**src/rtl/bsk_prm_sequencer_if.sv**
```systemverilog
// bsk_prm_sequencer_if: register bus between the sequencer and the BSK PRM chip.
//  oCS   chip address (CS during an access, CS_IDLE otherwise)
//  oA    register address
//  oWr   write strobe, active low
//  oRd   read strobe, active low
//  oD    write data
//  oDOe  1 = master drives oD onto the shared bus
//  iD    read data returned by the chip
//  master modport: sequencer side; slave modport: chip side.
interface bsk_prm_sequencer_if;
    logic [3:0]  oCS;
    logic [1:0]  oA;
    logic        oWr;
    logic        oRd;
    logic [15:0] oD;
    logic        oDOe;
    logic [15:0] iD;
    modport master (output oCS, oA, oWr, oRd, oD, oDOe, input iD);
    modport slave (input oCS, oA, oWr, oRd, oD, oDOe, output iD);
endinterface

```
**src/rtl/bsk_prm_sequencer.sv**
```systemverilog
// bsk_prm_sequencer: clocked bus master that loads a BSK PRM command-output chip.
//  Writes the command words (nibble + complement pairs), the indication word and the
//  terminal-enable code, then optionally reads addresses 1 and 3 back and checks them.
//  Optional feature macro: BSK_PRM_SEQ_READBACK_EN (defined = readback steps R1/R3 run).
//  Ports:
//   iClk      system clock
//   iRes      asynchronous reset, active low
//   iStart    load request pulse, honoured only in IDLE
//   iCom      commands to load
//   iInd      indication word
//   iEn       1 = write ENABLE code, 0 = write 8'h00
//   oBusy     sequence in progress
//   oDone     1-cycle pulse at end of sequence
//   oErrCom   readback of address 1 differs from latched iCom (sticky until next start)
//   oErrPass  readback of address 3 has wrong password or wrong enable bit (sticky)
//   bus       chip register bus (master modport)
module bsk_prm_sequencer #(
    parameter logic [3:0] CS        = 4'b0111,
    parameter logic [3:0] CS_IDLE   = 4'b1111,
    parameter logic [7:0] PASSWORD  = 8'hA6,
    parameter logic [7:0] ENABLE    = 8'hE1,
    parameter int         SETUP_CYC = 1,
    parameter int         STB_CYC   = 2
) (
    input  logic                iClk,
    input  logic                iRes,
    input  logic                iStart,
    input  logic [15:0]         iCom,
    input  logic [15:0]         iInd,
    input  logic                iEn,
    output logic                oBusy,
    output logic                oDone,
    output logic                oErrCom,
    output logic                oErrPass,
    bsk_prm_sequencer_if.master bus
);
`ifdef BSK_PRM_SEQ_READBACK_EN
    localparam logic       RB   = 1'b1;
    localparam logic [2:0] LAST = 3'd5;
`else
    localparam logic       RB   = 1'b0;
    localparam logic [2:0] LAST = 3'd3;
`endif
    localparam logic [3:0] SETUP_LD = 4'(SETUP_CYC - 1);
    localparam logic [3:0] STB_LD   = 4'(STB_CYC - 1);
    typedef enum logic [2:0] {IDLE, SETUP, STROBE, HOLD, DONE} state_t;
    state_t      r_state;
    logic [3:0]  r_cnt;
    logic [2:0]  r_step;
    logic [15:0] r_com;
    logic [15:0] r_ind;
    logic        r_en;
    logic [15:0] w_com;
    logic [15:0] w_ind;
    logic        w_en;
    logic [2:0]  w_nstep;
    logic        w_nwr;
    logic        w_cur_wr;
    logic [1:0]  w_naddr;
    logic [15:0] w_ndata;
    logic        w_load;
    // Step 0 is set up on the same edge that latches the request, so it must see the raw inputs.
    always_comb begin
        w_com    = (r_state == IDLE) ? iCom : r_com;
        w_ind    = (r_state == IDLE) ? iInd : r_ind;
        w_en     = (r_state == IDLE) ? iEn : r_en;
        w_nstep  = (r_state == IDLE) ? 3'd0 : r_step + 3'd1;
        w_nwr    = w_nstep < 3'd4;
        w_cur_wr = !RB || r_step < 3'd4;
        w_naddr  = (w_nstep == 3'd4) ? 2'd1 : (w_nstep == 3'd5) ? 2'd3 : w_nstep[1:0];
        w_ndata  = (w_nstep == 3'd0) ? {w_com[7:4], ~w_com[7:4], w_com[3:0], ~w_com[3:0]} :
                   (w_nstep == 3'd1) ? {w_com[15:12], ~w_com[15:12], w_com[11:8], ~w_com[11:8]} :
                   (w_nstep == 3'd2) ? w_ind :
                   (w_nstep == 3'd3) ? {8'h00, w_en ? ENABLE : 8'h00} : 16'h0000;
        w_load   = (r_state == IDLE && iStart) || (r_state == HOLD && r_step != LAST);
    end
    always_ff @(posedge iClk or negedge iRes) begin
        if (!iRes) begin
            r_state  <= IDLE;
            r_cnt    <= 4'd0;
            r_step   <= 3'd0;
            r_com    <= 16'h0000;
            r_ind    <= 16'h0000;
            r_en     <= 1'b0;
            oBusy    <= 1'b0;
            oDone    <= 1'b0;
            oErrCom  <= 1'b0;
            oErrPass <= 1'b0;
            bus.oCS  <= CS_IDLE;
            bus.oA   <= 2'd0;
            bus.oWr  <= 1'b1;
            bus.oRd  <= 1'b1;
            bus.oD   <= 16'h0000;
            bus.oDOe <= 1'b0;
        end else begin
            oDone <= 1'b0;
            case (r_state)
                IDLE: if (iStart) begin
                    r_com    <= iCom;
                    r_ind    <= iInd;
                    r_en     <= iEn;
                    oErrCom  <= 1'b0;
                    oErrPass <= 1'b0;
                    oBusy    <= 1'b1;
                end
                SETUP: if (r_cnt == 4'd0) begin
                    r_state <= STROBE;
                    r_cnt   <= STB_LD;
                    bus.oWr <= !w_cur_wr;
                    bus.oRd <= w_cur_wr;
                end else r_cnt <= r_cnt - 4'd1;
                STROBE: if (r_cnt == 4'd0) begin
                    r_state <= HOLD;
                    bus.oWr <= 1'b1;
                    bus.oRd <= 1'b1;
                    // Read data is taken on the edge that ends the strobe.
                    if (!w_cur_wr && bus.oA == 2'd1 && bus.iD != r_com) oErrCom <= 1'b1;
                    if (!w_cur_wr && bus.oA == 2'd3 && (bus.iD[15:8] != PASSWORD || bus.iD[0] == r_en))
                        oErrPass <= 1'b1;
                end else r_cnt <= r_cnt - 4'd1;
                HOLD: if (r_step == LAST) begin
                    r_state  <= DONE;
                    oBusy    <= 1'b0;
                    oDone    <= 1'b1;
                    bus.oCS  <= CS_IDLE;
                    bus.oDOe <= 1'b0;
                end
                DONE: r_state <= IDLE;
                default: r_state <= IDLE;
            endcase
            if (w_load) begin
                r_state  <= SETUP;
                r_cnt    <= SETUP_LD;
                r_step   <= w_nstep;
                bus.oCS  <= CS;
                bus.oA   <= w_naddr;
                bus.oD   <= w_ndata;
                bus.oDOe <= w_nwr;
            end
        end
    end
endmodule

```
**src/flat_wrapper.sv**
```systemverilog
// flat-port wrapper written by rule: the top's interface ports become plain ports
module bsk_prm_sequencer_flat 
#(
    parameter logic [3:0] CS        = 4'b0111,
    parameter logic [3:0] CS_IDLE   = 4'b1111,
    parameter logic [7:0] PASSWORD  = 8'hA6,
    parameter logic [7:0] ENABLE    = 8'hE1,
    parameter int         SETUP_CYC = 1,
    parameter int         STB_CYC   = 2
)
  (iClk, iRes, iStart, iCom, iInd, iEn, oBusy, oDone, oErrCom, oErrPass, bus_oCS, bus_oA, bus_oWr, bus_oRd, bus_oD, bus_oDOe, bus_iD);
  bsk_prm_sequencer_if bus_i ();
  input  logic iClk;
  input  logic iRes;
  input  logic iStart;
  input  logic [15:0] iCom;
  input  logic [15:0] iInd;
  input  logic iEn;
  output logic oBusy;
  output logic oDone;
  output logic oErrCom;
  output logic oErrPass;
  output wire logic [$bits(bus_i.oCS)-1:0] bus_oCS;
  output wire logic [$bits(bus_i.oA)-1:0] bus_oA;
  output wire logic [$bits(bus_i.oWr)-1:0] bus_oWr;
  output wire logic [$bits(bus_i.oRd)-1:0] bus_oRd;
  output wire logic [$bits(bus_i.oD)-1:0] bus_oD;
  output wire logic [$bits(bus_i.oDOe)-1:0] bus_oDOe;
  input wire logic [$bits(bus_i.iD)-1:0] bus_iD;
  assign bus_oCS = bus_i.oCS;
  assign bus_oA = bus_i.oA;
  assign bus_oWr = bus_i.oWr;
  assign bus_oRd = bus_i.oRd;
  assign bus_oD = bus_i.oD;
  assign bus_oDOe = bus_i.oDOe;
  assign bus_i.iD = bus_iD;
  bsk_prm_sequencer #(.CS(CS), .CS_IDLE(CS_IDLE), .PASSWORD(PASSWORD), .ENABLE(ENABLE), .SETUP_CYC(SETUP_CYC), .STB_CYC(STB_CYC)) u_core (.iClk(iClk), .iRes(iRes), .iStart(iStart), .iCom(iCom), .iInd(iInd), .iEn(iEn), .oBusy(oBusy), .oDone(oDone), .oErrCom(oErrCom), .oErrPass(oErrPass), .bus(bus_i));
endmodule
```
**config.mk**
```make
export PLATFORM = asap7
export DESIGN_NAME = bsk_prm_sequencer_flat
export DESIGN_NICKNAME = d
export VERILOG_FILES = /design/src/rtl/bsk_prm_sequencer_if.sv /design/src/rtl/bsk_prm_sequencer.sv /design/src/flat_wrapper.sv
export SDC_FILE = /design/constraint.sdc
export NUM_CORES = 1
export LEC_CHECK = 0
export BUFFER_PORTS_ARGS = -buffer_cell BUFx2_ASAP7_75t_R
export CAP_MARGIN = 15
export CORE_MARGIN = 1
export CORE_UTILIZATION = 60
export CORNER = TC
export CTS_CLUSTER_SIZE = 28
export DETAILED_ROUTE_END_ITERATION = 8
export GPL_ROUTABILITY_DRIVEN = 0
export MAX_ROUTING_LAYER = M5
export PLACE_DENSITY = 0.95
export SLEW_MARGIN = 20
export SYNTH_ARGS = -nofsm -noshare
export SYNTH_HDL_FRONTEND = slang
export SYNTH_SLANG_ARGS = --single-unit
```
**constraint.sdc**
```tcl
# times in ps, capacitances in fF
create_clock -name iClk -period 500 [get_ports iClk]
set_clock_uncertainty 15 [all_clocks]
set_input_delay 75 -clock iClk [delete_from_list [all_inputs] [get_ports iClk]]
set_output_delay 75 -clock iClk [all_outputs]
set_load 0.5 [all_outputs]
```
==> After elaboration in Yosys (flattened, before gate mapping) <==
Index checks and enable logic that the tools add are counted.
{ "word_totals": {"reg_bits": 70, "latch_bits": 0, "mem_bits_rw": 0, "romBits": 0, "input_bits": 52, "out_inout_bits": 29, "elab_cells": 94, "memories": 0} }
{ "op_classes": {"addsub": 2, "mul": 0, "div_mod_pow": 0, "order_cmp": 1, "eq_ne": 20, "shifts": 0, "muxes": 34, "bitwise_logic": 4, "reduce_logical": 19} }
{ "ops": {"columns": ["cell", "n"], "rows": [
  ["$mux W16", 5],
  ["$mux W4", 6],
  ["$mux W8", 2],
  ["$not A4 Y4", 4],
  ["$eq A3 B2 Y1 const B", 5],
  ["$mux W3", 5],
  ["$pmux W3 S4", 1],
  ["$mux W1", 10],
  ["$ne A3 B2 Y1 const B", 3],
  ["$ne A2 B1 Y1 const B", 4],
  ["$pmux W4 S2", 1],
  ["$reduce_and A2 Y1", 4],
  ["$reduce_bool A2 Y1", 4],
  ["$eq A3 B1 Y1 const B", 2],
  ["$eq A3 B3 Y1 const B", 2],
  ["$logic_not A3 Y1", 2],
  ["$ne A3 B1 Y1 const B", 2],
  ["$reduce_and A3 Y1", 2],
  ["$logic_not A4 Y1", 1],
  ["$mux W2", 2],
  ["$ne A2 B2 Y1 const B", 2],
  ["$pmux W1 S2", 2],
  ["$reduce_and A4 Y1", 1],
  ["$sub A4 B1 Y4 const B", 1],
  ["other kinds (6)", 7]
]} }

==> Depth between registers and ports, before layout <==
Gate-level depths: netlist (run 1).
{ "depth": {"word_depth": 7, "depth_mapped": 7, "depth_no_buf": 5} }

==> Worst setup path after synthesis (run 1) <==
OpenSTA, ideal clock, no wires.
{ "synth_path": {"kind": "reg2reg", "from": "register u_core.r_step[2]", "to": "register u_core.bus.oD[4] (netlist name)", "setup_ps": 27.6, "arrival_time_ps": 227.1, "required_ps": 457.4, "setup_slack_ps": 230.2, "path_stages_with_launch": 7, "path_buffers": 1, "period_less_slack_ps": 269.8, "path_cell_list": "DFFASRHQNx1 > INVx1 > AO21x1 > BUFx2 > AND3x1 > OR3x1 > OAI22x1"} }
{ "synth_between": {"elab_chain_cells": 7, "word_cells_on_any_way": 13, "classes_between": "add/sub: 1; eq/ne: 4; mux: 5; reduce/logical: 3"} }
{ "synth_rtl": {"columns": ["element", "line", "rtl"], "rows": [
  ["start: declaration", "bsk_prm_sequencer.sv:49", "logic [2:0] r_step;"],
  ["start signal: assignment", "bsk_prm_sequencer.sv:134", "r_step <= w_nstep;"],
  ["$add A3 B1 Y3", "bsk_prm_sequencer.sv:67", "w_nstep = (r_state == IDLE) ? 3'd0 : r_step + 3'd1;"],
  ["$mux W3", "bsk_prm_sequencer.sv:67", null],
  ["$eq A3 B2 Y1", "bsk_prm_sequencer.sv:74", "(w_nstep == 3'd3) ? {8'h00, w_en ? ENABLE : 8'h00} : 16'h0000;"],
  ["$mux W8", "bsk_prm_sequencer.sv:74", null],
  ["$mux W16", "bsk_prm_sequencer.sv:73", "(w_nstep == 3'd2) ? w_ind :"],
  ["$mux W16", "bsk_prm_sequencer.sv:72", "(w_nstep == 3'd1) ? {w_com[15:12], ~w_com[15:12], w_com[11:8], ~w_com[11:8]} :"],
  ["$mux W16", "bsk_prm_sequencer.sv:71", "w_ndata = (w_nstep == 3'd0) ? {w_com[7:4], ~w_com[7:4], w_com[3:0], ~w_com[3:0]} :"]
]} }
Several ways; a longest one is shown, not always the timed one.
A chain may end at the register's enable or synchronous reset.

==> Worst setup path in the final report (run 1) <==
{ "layout_path": {"from": "register u_core.r_state[0]", "to": "register u_core.bus.oD[11] (netlist name)"} }
{ "layout_between": {"elab_chain_cells": 6, "word_cells_on_any_way": 16, "classes_between": "eq/ne: 3; mux: 6; bitwise: 2; reduce/logical: 5"} }
{ "layout_rtl": {"columns": ["element", "line", "rtl"], "rows": [
  ["start: declaration", "bsk_prm_sequencer.sv:47", "state_t r_state;"],
  ["start signal: assignment", "bsk_prm_sequencer.sv:79", "r_state <= IDLE;"],
  ["start signal: assignment", "bsk_prm_sequencer.sv:107", "r_state <= STROBE;"],
  ["start signal: assignment", "bsk_prm_sequencer.sv:113", "r_state <= HOLD;"],
  ["$logic_not A3 Y1", null, null],
  ["$mux W3", "bsk_prm_sequencer.sv:67", null],
  ["$eq A3 B2 Y1", "bsk_prm_sequencer.sv:73", null],
  ["$mux W16", "bsk_prm_sequencer.sv:73", null],
  ["$mux W16", "bsk_prm_sequencer.sv:72", null],
  ["$mux W16", "bsk_prm_sequencer.sv:71", null]
]} }
Several ways; a longest one is shown, not always the timed one.

==> results of run 1 <==
-- cell usage after synthesis --
library cell	instances	share of area [%]
OAI21x1	3	0.70
BUFx2	15	2.2
BUFx6f	5	1.5
AND2x2	20	3.5
AND4x1	2	0.41
OR3x1	3	0.53
OR4x1	2	0.41
AOI221x1	4	1.6
OA211x2	4	0.94
AO21x1	50	8.8
NOR2x1	40	7.0
AOI22x1	7	2.0
TIEHIx1	1	0.088
NAND2x1	8	1.4
INVx1	38	3.3
DFFASRHQNx1	66	50
OR5x1	4	0.94
INVx2	2	0.23
AOI211x1	1	0.35
BUFx4f	1	0.23
OA21x2	10	2.0
AND3x1	9	1.6
XNOR2x2	2	0.64
OA22x2	1	0.29
OAI22x1	1	0.29
AND2x4	1	0.29
AOI21x1	12	2.8
BUFx3	3	0.53
NAND3x2	1	0.59
AO221x1	1	0.29
OA222x2	5	1.8
AO32x1	5	1.2
AO22x1	2	0.53
TIELOx1	1	0.088
NOR3x1	1	0.32
OR2x2	2	0.35
-- registers in the layout (all words and copies together) (netlist names) --
| signal | cells |
|---|---|
| u_core.bus.oD | 16 |
| u_core.r_com | 16 |
| u_core.r_ind | 16 |
| u_core.r_cnt | 4 |
| u_core.r_state | 3 |
| u_core.r_step | 3 |
| u_core.bus.oA | 2 |
| u_core.bus.oCS | 1 |
| u_core.bus.oDOe | 1 |
| u_core.bus.oWr | 1 |
| u_core.oBusy | 1 |
| u_core.oDone | 1 |
| u_core.r_en | 1 |
-- path summary, 6_finish.rpt --
kind | endpoint | slack (ps) | startpoint | depth (start not counted)
max | u_core.bus.oD[11] | 105 | u_core.r_state[0] | 6
min | u_core.r_com[13] | 8 | iCom[13] | 2
max reg2reg | u_core.bus.oD[11] | 105 | u_core.r_state[0] | 6
min reg2reg | u_core.bus.oD[2] | 41 | u_core.bus.oD[2] | 1
max in group asynchronous | u_core.r_ind[12] | 333 | iRes | 2
min in group asynchronous | u_core.r_state[0] | 26 | iRes | 1
-- layout make-up --
type                    count  area share [%]
clock inverters             5           0.746
inverters                  40            3.03
repair buffers             62            7.80
well taps                  66            3.28
flip-flops and latches     66            42.6
multi-input cells         201            35.4
clock buffers              11            1.76
tie cells                  72            5.37
-- worst reg2reg max path, stage delays in order (launching register included) --
cell and delay, ps:
DFFASRHQNx1 104, INVx1 34, OR4x1 63, OAI21x1 72
BUFx3 51, NAND2x1 18, OA21x2 23
-- layer usage --
layer | wire [um] | global-route usage (%)
M4 | 111 | 2.29
M7 | 0 | -
M2 | 294 | 21.1
M6 | 0 | -
M3 | 472 | 19.7
M5 | 46 | 4.14
-- through the flow --
stage / cells / total power (uW)
after floorplan: 403 / 698
after global placement: 507 / 747
after detailed placement: 507 / 758
after CTS: 523 / 853
after global routing: 523 / 885
final: 523 / 855
-- report_power, final --
group / internal, uW / switching (uW)
registers: 256 / 65.4
logic: 212 / 225
clock network: 38.1 / 59.2
total: 505 / 350
-- kinds of logic (layout without fill, tap and decap cells) --
group / after synthesis / after routing / share of synthesized area [%]
AO/OA/AOI/OAI: 106 / 106 / 23.6
AND/OR/NAND/NOR: 93 / 93 / 17.3
flip-flops: 66 / 66 / 50.2
buffers and inverters: 64 / 118 / 7.99
other: 2 / 72 / 0.176
XOR/XNOR: 2 / 2 / 0.644
==> impl_metrics.py, run 1 <==
metrics = {
    "synth": {
        "ys_seq_area_share_pct": 50.2,
        "avgSynthCellArea_sq_um": 0.150,
        "ys_seq_elements": 66,
        "synth.distinct_cells": 36,
        "syn-instance-count": 333,
        "yosys_warnings": 1,
        "syn_area_sq_um": 49.8,
    },
    "outcome": {
        "outcome": "completed",
    },
    "cells_and_area": {
        "postLayoutCoreUtil_pct": 72.6,
        "antennaDiodeCount": 0,
        "multi_input_area_sq_um": 20.7,
        "mostFrequentLayoutCell": "TIEHIx1",
        "final_cell_mix": "TIEHIx1 (70), BUFx2 (67), DFFASRHQNx1 (66), AO21x1 (50), NOR2x1 (40)",
        "fin_nets": 504,
        "syn_to_final_growth_pct": 17.7,
        "fillerInstances": 406,
        "layout-drive-gt1-share_pct": 27.6,
        "seq_area_sq_um": 25.0,
        "postLayoutCellArea_sq_um": 58.7,
    },
    "worst_setup_path": {
        "endpoint_kind": "register",
        "slowest_delay_ps": 104,
        "cp_cell_sequence": "INVx1 -> OR4x1 -> OAI21x1 -> BUFx3 -> NAND2x1 -> OA21x2",
        "required_ps": 534,
        "critPathTopFamily": "flip-flops",
        "cp.arrival_ps": 428,
        "worstSetupPathType": "reg2reg",
        "start_kind": "register",
        "cp.buffers_inverters": 2,
        "crit_fanout": 12,
        "slowest_stage": "DFFASRHQNx1",
    },
    "floorplanning": {
        "fp.dieW_um": 11.1,
        "start_util_pct": 61.7,
        "fp-row-count": 33,
        "core_area_sq_um": 80.8,
        "dieArea_sq_um": 123,
        "die_h_um": 11.1,
        "io_pins": 81,
    },
    "cts": {
        "cts_tree": "done",
        "path_clk_slew_ps": 36,
        "cts_buffer_depth": 2,
        "post_cts_resized": 0,
        "cts_setup_buffers": 0,
        "clock_latency_ps": 65,
        "numCtsBuffers": 9,
        "htreeDepth": 3,
        "cts-root-buf": "BUFx2",
        "cts.sinks": 66,
        "cts_hold_buffers": 0,
    },
    "routing": {
        "totalWireLength_um": 925,
        "vias": 3459,
        "viasPerCell": 6.61,
        "postRouteAntennaNets": 0,
        "drt_iter0_markers": 89,
        "remaining_drc_errors": 0,
        "drt_pass1_iterations": 4,
        "routedWlPerCell_um": 1.77,
    },
    "global_routing": {
        "grt_pass1_wl_um": 1530,
        "grt_usage_pct": 12.5,
        "grt_pass1_vias": 3359,
        "grt.overflow.total": 0,
        "grt_max_degree": 46,
    },
    "timing": {
        "rsz0062_at_grt": "no",
        "setup_slack_ps": 105,
        "setup_viol": 0,
        "hold_violations": 0,
        "tightest_slew_ps": 221,
        "fmax_mhz": 2530,
        "fin_crit_ps": 395,
        "slew_violations": 0,
        "finalSetupTns_ps": 0,
        "relSlewSlack_pct": 31.1,
        "whs_ps": 8.09,
        "post-route-period-util_pct": 79.0,
    },
    "job": {
        "cap_violations": 0,
    },
    "place": {
        "io_buffers": 58,
        "hpwl_um": 685,
        "place_area_sq_um": 57.2,
        "place_ws_ps": 112,
    },
    "pwr": {
        "vdd_drop_max_mv": 3.65,
        "power_density_nw_per_um2": 14600,
        "power.leakage_uw": 0.0349,
    },
    "hold_path": {
        "hp-class": "in2reg",
    },
}
No activity file was read; power rests on OpenSTA's default activity.
==> inputs of run 2 (changes only) <==
--- a/config.mk
+++ b/config.mk
@@ -8,13 +8,13 @@
 export BUFFER_PORTS_ARGS = -buffer_cell BUFx2_ASAP7_75t_R
 export CAP_MARGIN = 15
 export CORE_MARGIN = 1
-export CORE_UTILIZATION = 60
+export CORE_UTILIZATION = 56
 export CORNER = TC
 export CTS_CLUSTER_SIZE = 28
 export DETAILED_ROUTE_END_ITERATION = 8
 export GPL_ROUTABILITY_DRIVEN = 0
 export MAX_ROUTING_LAYER = M5
-export PLACE_DENSITY = 0.95
+export PLACE_DENSITY = 0.93
 export SLEW_MARGIN = 20
 export SYNTH_ARGS = -nofsm -noshare
 export SYNTH_HDL_FRONTEND = slang
==> constraint.sdc (replaced) <==
# times in ps, capacitances in fF
create_clock -name iClk -period 380 [get_ports iClk]
set_clock_uncertainty 15 [all_clocks]
set_input_delay 57 -clock iClk [delete_from_list [all_inputs] [get_ports iClk]]
set_output_delay 57 -clock iClk [all_outputs]
set_load 0.5 [all_outputs]
==> impl_metrics.py, run 2 (synthesis gave the netlist of run 1 again) <==
metrics = {
    "timing": {
        "finalSetupTns_ps": 0,
        "fin_crit_ps": 348,
        "fmax_mhz": 2870,
        "relSlewSlack_pct": 62.4,
        "rsz0062_at_grt": "no",
        "setup_slack_ps": 31.6,
        "post-route-period-util_pct": 91.7,
        "hold_violations": 0,
        "setup_viol": 0,
        "slew_violations": 0,
        "tightest_slew_ps": 120,
    },
    "worst_setup_path": {
        "endpoint_kind": "register",
        "required_ps": 411,
        "worstSetupPathType": "reg2reg",
        "start_kind": "register",
        "crit_fanout": 16,
        "cp.arrival_ps": 379,
    },
    "cts": {
        "cts_tree": "done",
        "cts_setup_buffers": 0,
        "path_clk_slew_ps": 34,
        "cts_buffer_depth": 2,
        "htreeDepth": 3,
        "numCtsBuffers": 9,
        "cts.sinks": 66,
        "cts-root-buf": "BUFx2",
        "clock_latency_ps": 64,
    },
    "place": {
        "hpwl_um": 712,
        "place_ws_ps": 39.7,
        "io_buffers": 58,
    },
    "routing": {
        "vias": 3672,
        "totalWireLength_um": 980,
        "drt_iter0_markers": 96,
        "postRouteAntennaNets": 0,
        "viasPerCell": 6.53,
        "drt_pass1_iterations": 4,
        "routedWlPerCell_um": 1.74,
        "remaining_drc_errors": 0,
    },
    "outcome": {
        "outcome": "completed",
    },
    "floorplanning": {
        "core_area_sq_um": 86.3,
        "die_h_um": 11.4,
        "start_util_pct": 57.8,
        "fp.dieW_um": 11.4,
        "dieArea_sq_um": 131,
        "fp-row-count": 34,
        "io_pins": 81,
    },
    "global_routing": {
        "grt.overflow.total": 0,
        "grt_usage_pct": 12.4,
        "grt_pass1_vias": 3426,
        "grt_pass1_wl_um": 1640,
        "grt_max_degree": 43,
    },
    "job": {
        "cap_violations": 0,
    },
    "cells_and_area": {
        "largestRegisters": "u_core.bus.oD: 16 flops, u_core.r_com: 16 flops, u_core.r_ind: 16 flops",
        "syn_to_final_growth_pct": 23.4,
        "mostFrequentLayoutCell": "BUFx2",
        "layout-drive-gt1-share_pct": 33.0,
        "multi_input_area_sq_um": 20.7,
        "fillerInstances": 403,
        "final_cell_mix": "BUFx2 (97), TIEHIx1 (70), DFFASRHQNx1 (66), AO21x1 (50), NOR2x1 (40)",
        "fin_nets": 541,
        "antennaDiodeCount": 0,
        "seq_area_sq_um": 25.0,
    },
    "pwr": {
        "p_int_uw": 669,
        "vdd_drop_max_mv": 6.11,
        "power.leakage_uw": 0.0379,
        "seq_power_share_pct": 36.7,
        "switching_share_pct": 41.1,
        "p_switching_uw": 467,
        "power.share.clock_pct": 10.4,
        "power_density_nw_per_um2": 18500,
        "combPwrFrac_pct": 52.9,
    },
    "hold_path": {
        "hp-class": "in2async",
    },
}
## run 2: what timing repair did
action	4_1_cts	5_1_grt
hold endpoints to repair	51	0
hold buffers	30	0
gates resized for setup	0	0
## run 2: worst max-delay path: stages (launching register included)
cell and delay, ps:
DFFASRHQNx1 104, INVx1 29, OR4x1 45, BUFx3 32
OAI21x1 17, BUFx3 44, AO32x1 37
## run 2: cell type report
cell class                 instances  area share [%]
sequential                        66            40.7
clock buffer                      10            1.35
multi-input combinational        201            33.7
clock inverter                     6           0.806
tie                               72            5.12
inverter                          40            2.89
tap                               68            3.22
timing repair buffer              99            12.2
## run 2: power by group through the flow
stage / Clock (uW) / Sequential, uW / Combinational, uW
floorplan: 0 / 404 / 515
global placement: 0 / 420 / 580
detailed placement: 0 / 422 / 591
CTS: 118 / 415 / 598
global route: 126 / 422 / 629
finish: 118 / 416 / 601
## run 2: final timing paths
check / from / to / slack [ps] / cells after the start
min in group iClk: iInd[9] / u_core.r_ind[9] / 8 / 3
min reg2reg: u_core.bus.oD[4] / u_core.bus.oD[4] / 40 / 1
min: iRes / u_core.oBusy / 4 / 2
max reg2reg: u_core.r_state[0] / u_core.bus.oDOe / 32 / 6
max in group asynchronous: iRes / u_core.r_ind[8] / 248 / 3
max: u_core.r_state[0] / u_core.bus.oDOe / 32 / 6
## run 2: stage by stage
stage                     cells  total power [uW]  area, sq um  hold WS [ps]  util, %
after floorplan             403               919         52.9          15.3        -
after global placement      516              1000         58.0          42.4     67.2
after global routing        562              1180         61.5         0.235     71.3
after CTS                   562              1130         61.5          4.83     71.3
final                       562              1140         61.5          3.69     71.3
after detailed placement    516              1010         58.0          42.5     67.2
## run 2: layer usage
layer / wire [um] / part of all wire [%] / global-route usage (%) / vias up
M2: 323 / 33 / 21.5 / 1932
M6: 0 / 0 / - / 0
M4: 112 / 11 / 2.34 / 51
M5: 45 / 4.6 / 3.89 / 0
M3: 498 / 51 / 19.0 / 322
M1: - / - / - / 1367
M7: 0 / 0 / - / -
==> inputs of run 3 (changes only) <==
--- a/config.mk
+++ b/config.mk
@@ -8,13 +8,13 @@
 export BUFFER_PORTS_ARGS = -buffer_cell BUFx2_ASAP7_75t_R
 export CAP_MARGIN = 15
 export CORE_MARGIN = 1
-export CORE_UTILIZATION = 56
+export CORE_UTILIZATION = 45
 export CORNER = TC
 export CTS_CLUSTER_SIZE = 28
 export DETAILED_ROUTE_END_ITERATION = 8
 export GPL_ROUTABILITY_DRIVEN = 0
 export MAX_ROUTING_LAYER = M5
-export PLACE_DENSITY = 0.93
+export PLACE_DENSITY = 0.8
 export SLEW_MARGIN = 20
 export SYNTH_ARGS = -nofsm -noshare
 export SYNTH_HDL_FRONTEND = slang
==> impl_metrics.py, run 3 (synthesis gave the netlist of run 1 again) <==
metrics = {
    "cells_and_area": {
        "postLayoutCoreUtil_pct": 57.9,
        "mostFrequentLayoutCell": "BUFx2",
        "postLayoutCellArea_sq_um": 62.3,
        "fin_nets": 548,
        "multi_input_area_sq_um": 20.7,
        "syn_to_final_growth_pct": 24.9,
        "final_cell_mix": "BUFx2 (103), TIEHIx1 (70), DFFASRHQNx1 (66), AO21x1 (50), NOR2x1 (40)",
        "seq_area_sq_um": 25.0,
        "antennaDiodeCount": 0,
        "fillerInstances": 565,
        "fin_cells": 576,
        "layout-drive-gt1-share_pct": 33.8,
        "largestRegisters": "u_core.bus.oD: 16 flops, u_core.r_com: 16 flops, u_core.r_ind: 16 flops",
    },
    "floorplanning": {
        "die_h_um": 12.5,
        "start_util_pct": 46.4,
        "dieArea_sq_um": 157,
        "io_pins": 81,
        "core_area_sq_um": 107,
        "fp.dieW_um": 12.5,
        "fp-row-count": 38,
    },
    "place": {
        "hpwl_um": 714,
        "place_ws_ps": 45.5,
        "dp.cells": 526,
        "place_area_sq_um": 58.5,
        "io_buffers": 58,
    },
    "worst_setup_path": {
        "crit_fanout": 8,
        "cp.arrival_ps": 376,
        "required_ps": 412,
        "start_kind": "register",
        "r2r_slack_ps": 37,
        "worstSetupPathType": "reg2reg",
        "endpoint_kind": "register",
    },
    "cts": {
        "cts_tree": "done",
        "numCtsBuffers": 9,
        "htreeDepth": 3,
        "cts-root-buf": "BUFx2",
        "clock_latency_ps": 66,
        "cts.sinks": 66,
        "post_cts_resized": 0,
        "path_clk_slew_ps": 35,
        "cts_buffer_depth": 2,
    },
    "pwr": {
        "switching_share_pct": 40.5,
        "power.share.clock_pct": 10.3,
        "seq_power_share_pct": 36.4,
        "p_switching_uw": 461,
        "combPwrFrac_pct": 53.3,
        "power.leakage_uw": 0.0386,
        "vdd_drop_max_mv": 6.20,
        "power_density_nw_per_um2": 18300,
        "p_int_uw": 677,
    },
    "job": {
        "cap_violations": 0,
    },
    "global_routing": {
        "grt_max_degree": 51,
        "grt_usage_pct": 10.6,
        "grt_pass1_vias": 3407,
        "grt.overflow.total": 0,
        "grt_pass1_wl_um": 1600,
    },
    "routing": {
        "remaining_drc_errors": 0,
        "wl_m2_um": 366,
        "totalWireLength_um": 987,
        "routedWlPerCell_um": 1.71,
        "drt_iter0_markers": 140,
        "vias": 3657,
        "drt_pass1_iterations": 4,
        "viasPerCell": 6.35,
        "postRouteAntennaNets": 0,
        "wl_m4_um": 88,
        "wl_m3_um": 482,
    },
    "timing": {
        "fin_crit_ps": 343,
        "finalSetupTns_ps": 0,
        "rsz0062_at_grt": "no",
        "setup_slack_ps": 36.5,
        "slew_violations": 0,
        "hold_violations": 0,
        "tightest_slew_ps": 119,
        "post-route-period-util_pct": 90.4,
        "setup_viol": 0,
        "relSlewSlack_pct": 62.8,
        "fmax_mhz": 2910,
    },
    "hold_path": {
        "hp-class": "in2async",
    },
    "outcome": {
        "outcome": "completed",
    },
}
==> run 3: final cells by class <==
| type | instances | share of cell area, % |
|---|---|---|
| sequential | 66 | 40.2 |
| multi-input combinational | 201 | 33.3 |
| timing repair buffer | 106 | 13.0 |
| tie | 72 | 5.06 |
| tap | 76 | 3.56 |
| inverter | 40 | 2.86 |
| clock buffer | 11 | 1.50 |
| clock inverter | 4 | 0.515 |
==> run 3: final timing paths <==
path                              startpoint                end  depth (start not counted)
setup / recovery           u_core.r_state[0]  u_core.bus.oD[14]                          6
hold / removal                          iRes  u_core.r_state[0]                          2
setup reg to reg           u_core.r_state[0]  u_core.bus.oD[14]                          6
hold reg to reg             u_core.bus.oA[0]   u_core.bus.oA[0]                          1
max in group asynchronous               iRes   u_core.r_step[2]                          3
min in group iClk                   iCom[13]   u_core.r_com[13]                          3
==> run 3: critical path, stage by stage, from the launching register on <==
cell	delay, ps
DFFASRHQNx1	90
BUFx3	37
AND3x1	27
OR4x1	68
BUFx3	38
OA222x2	35
AOI21x1	12
==> run 3: power groups by stage <==
stage / clock [uW] / combinational (uW) / sequential [uW]
final: 117 / 607 / 414
after global routing: 125 / 638 / 420
after CTS: 118 / 605 / 414
after detailed placement: 0 / 599 / 420
after global placement: 0 / 589 / 419
after floorplan: 0 / 515 / 404
==> run 3: routing by layer <==
layer	vias to the layer above	share of wire (%)	GRT usage [%]
M2	1979	37	18.9
M4	52	8.9	1.82
M6	0	0	-
M1	1379	-	-
M3	247	49	15.6
M7	-	0	-
M5	0	5.1	3.98
==> run 3: repair_timing <==
| action | CTS | global route |
|---|---|---|
| hold buffers | 30 | 5 |
| setup buffers | 0 | 0 |
| hold endpoints to repair | 51 | 5 |
==> run 3: stage by stage <==
stage / power [uW] / hold slack [ps]
final: 1140 / 1.25
after global routing: 1180 / 0.783
after CTS: 1140 / 3.45
after detailed placement: 1020 / 42.2
after global placement: 1010 / 42.0
after floorplan: 919 / 15.3
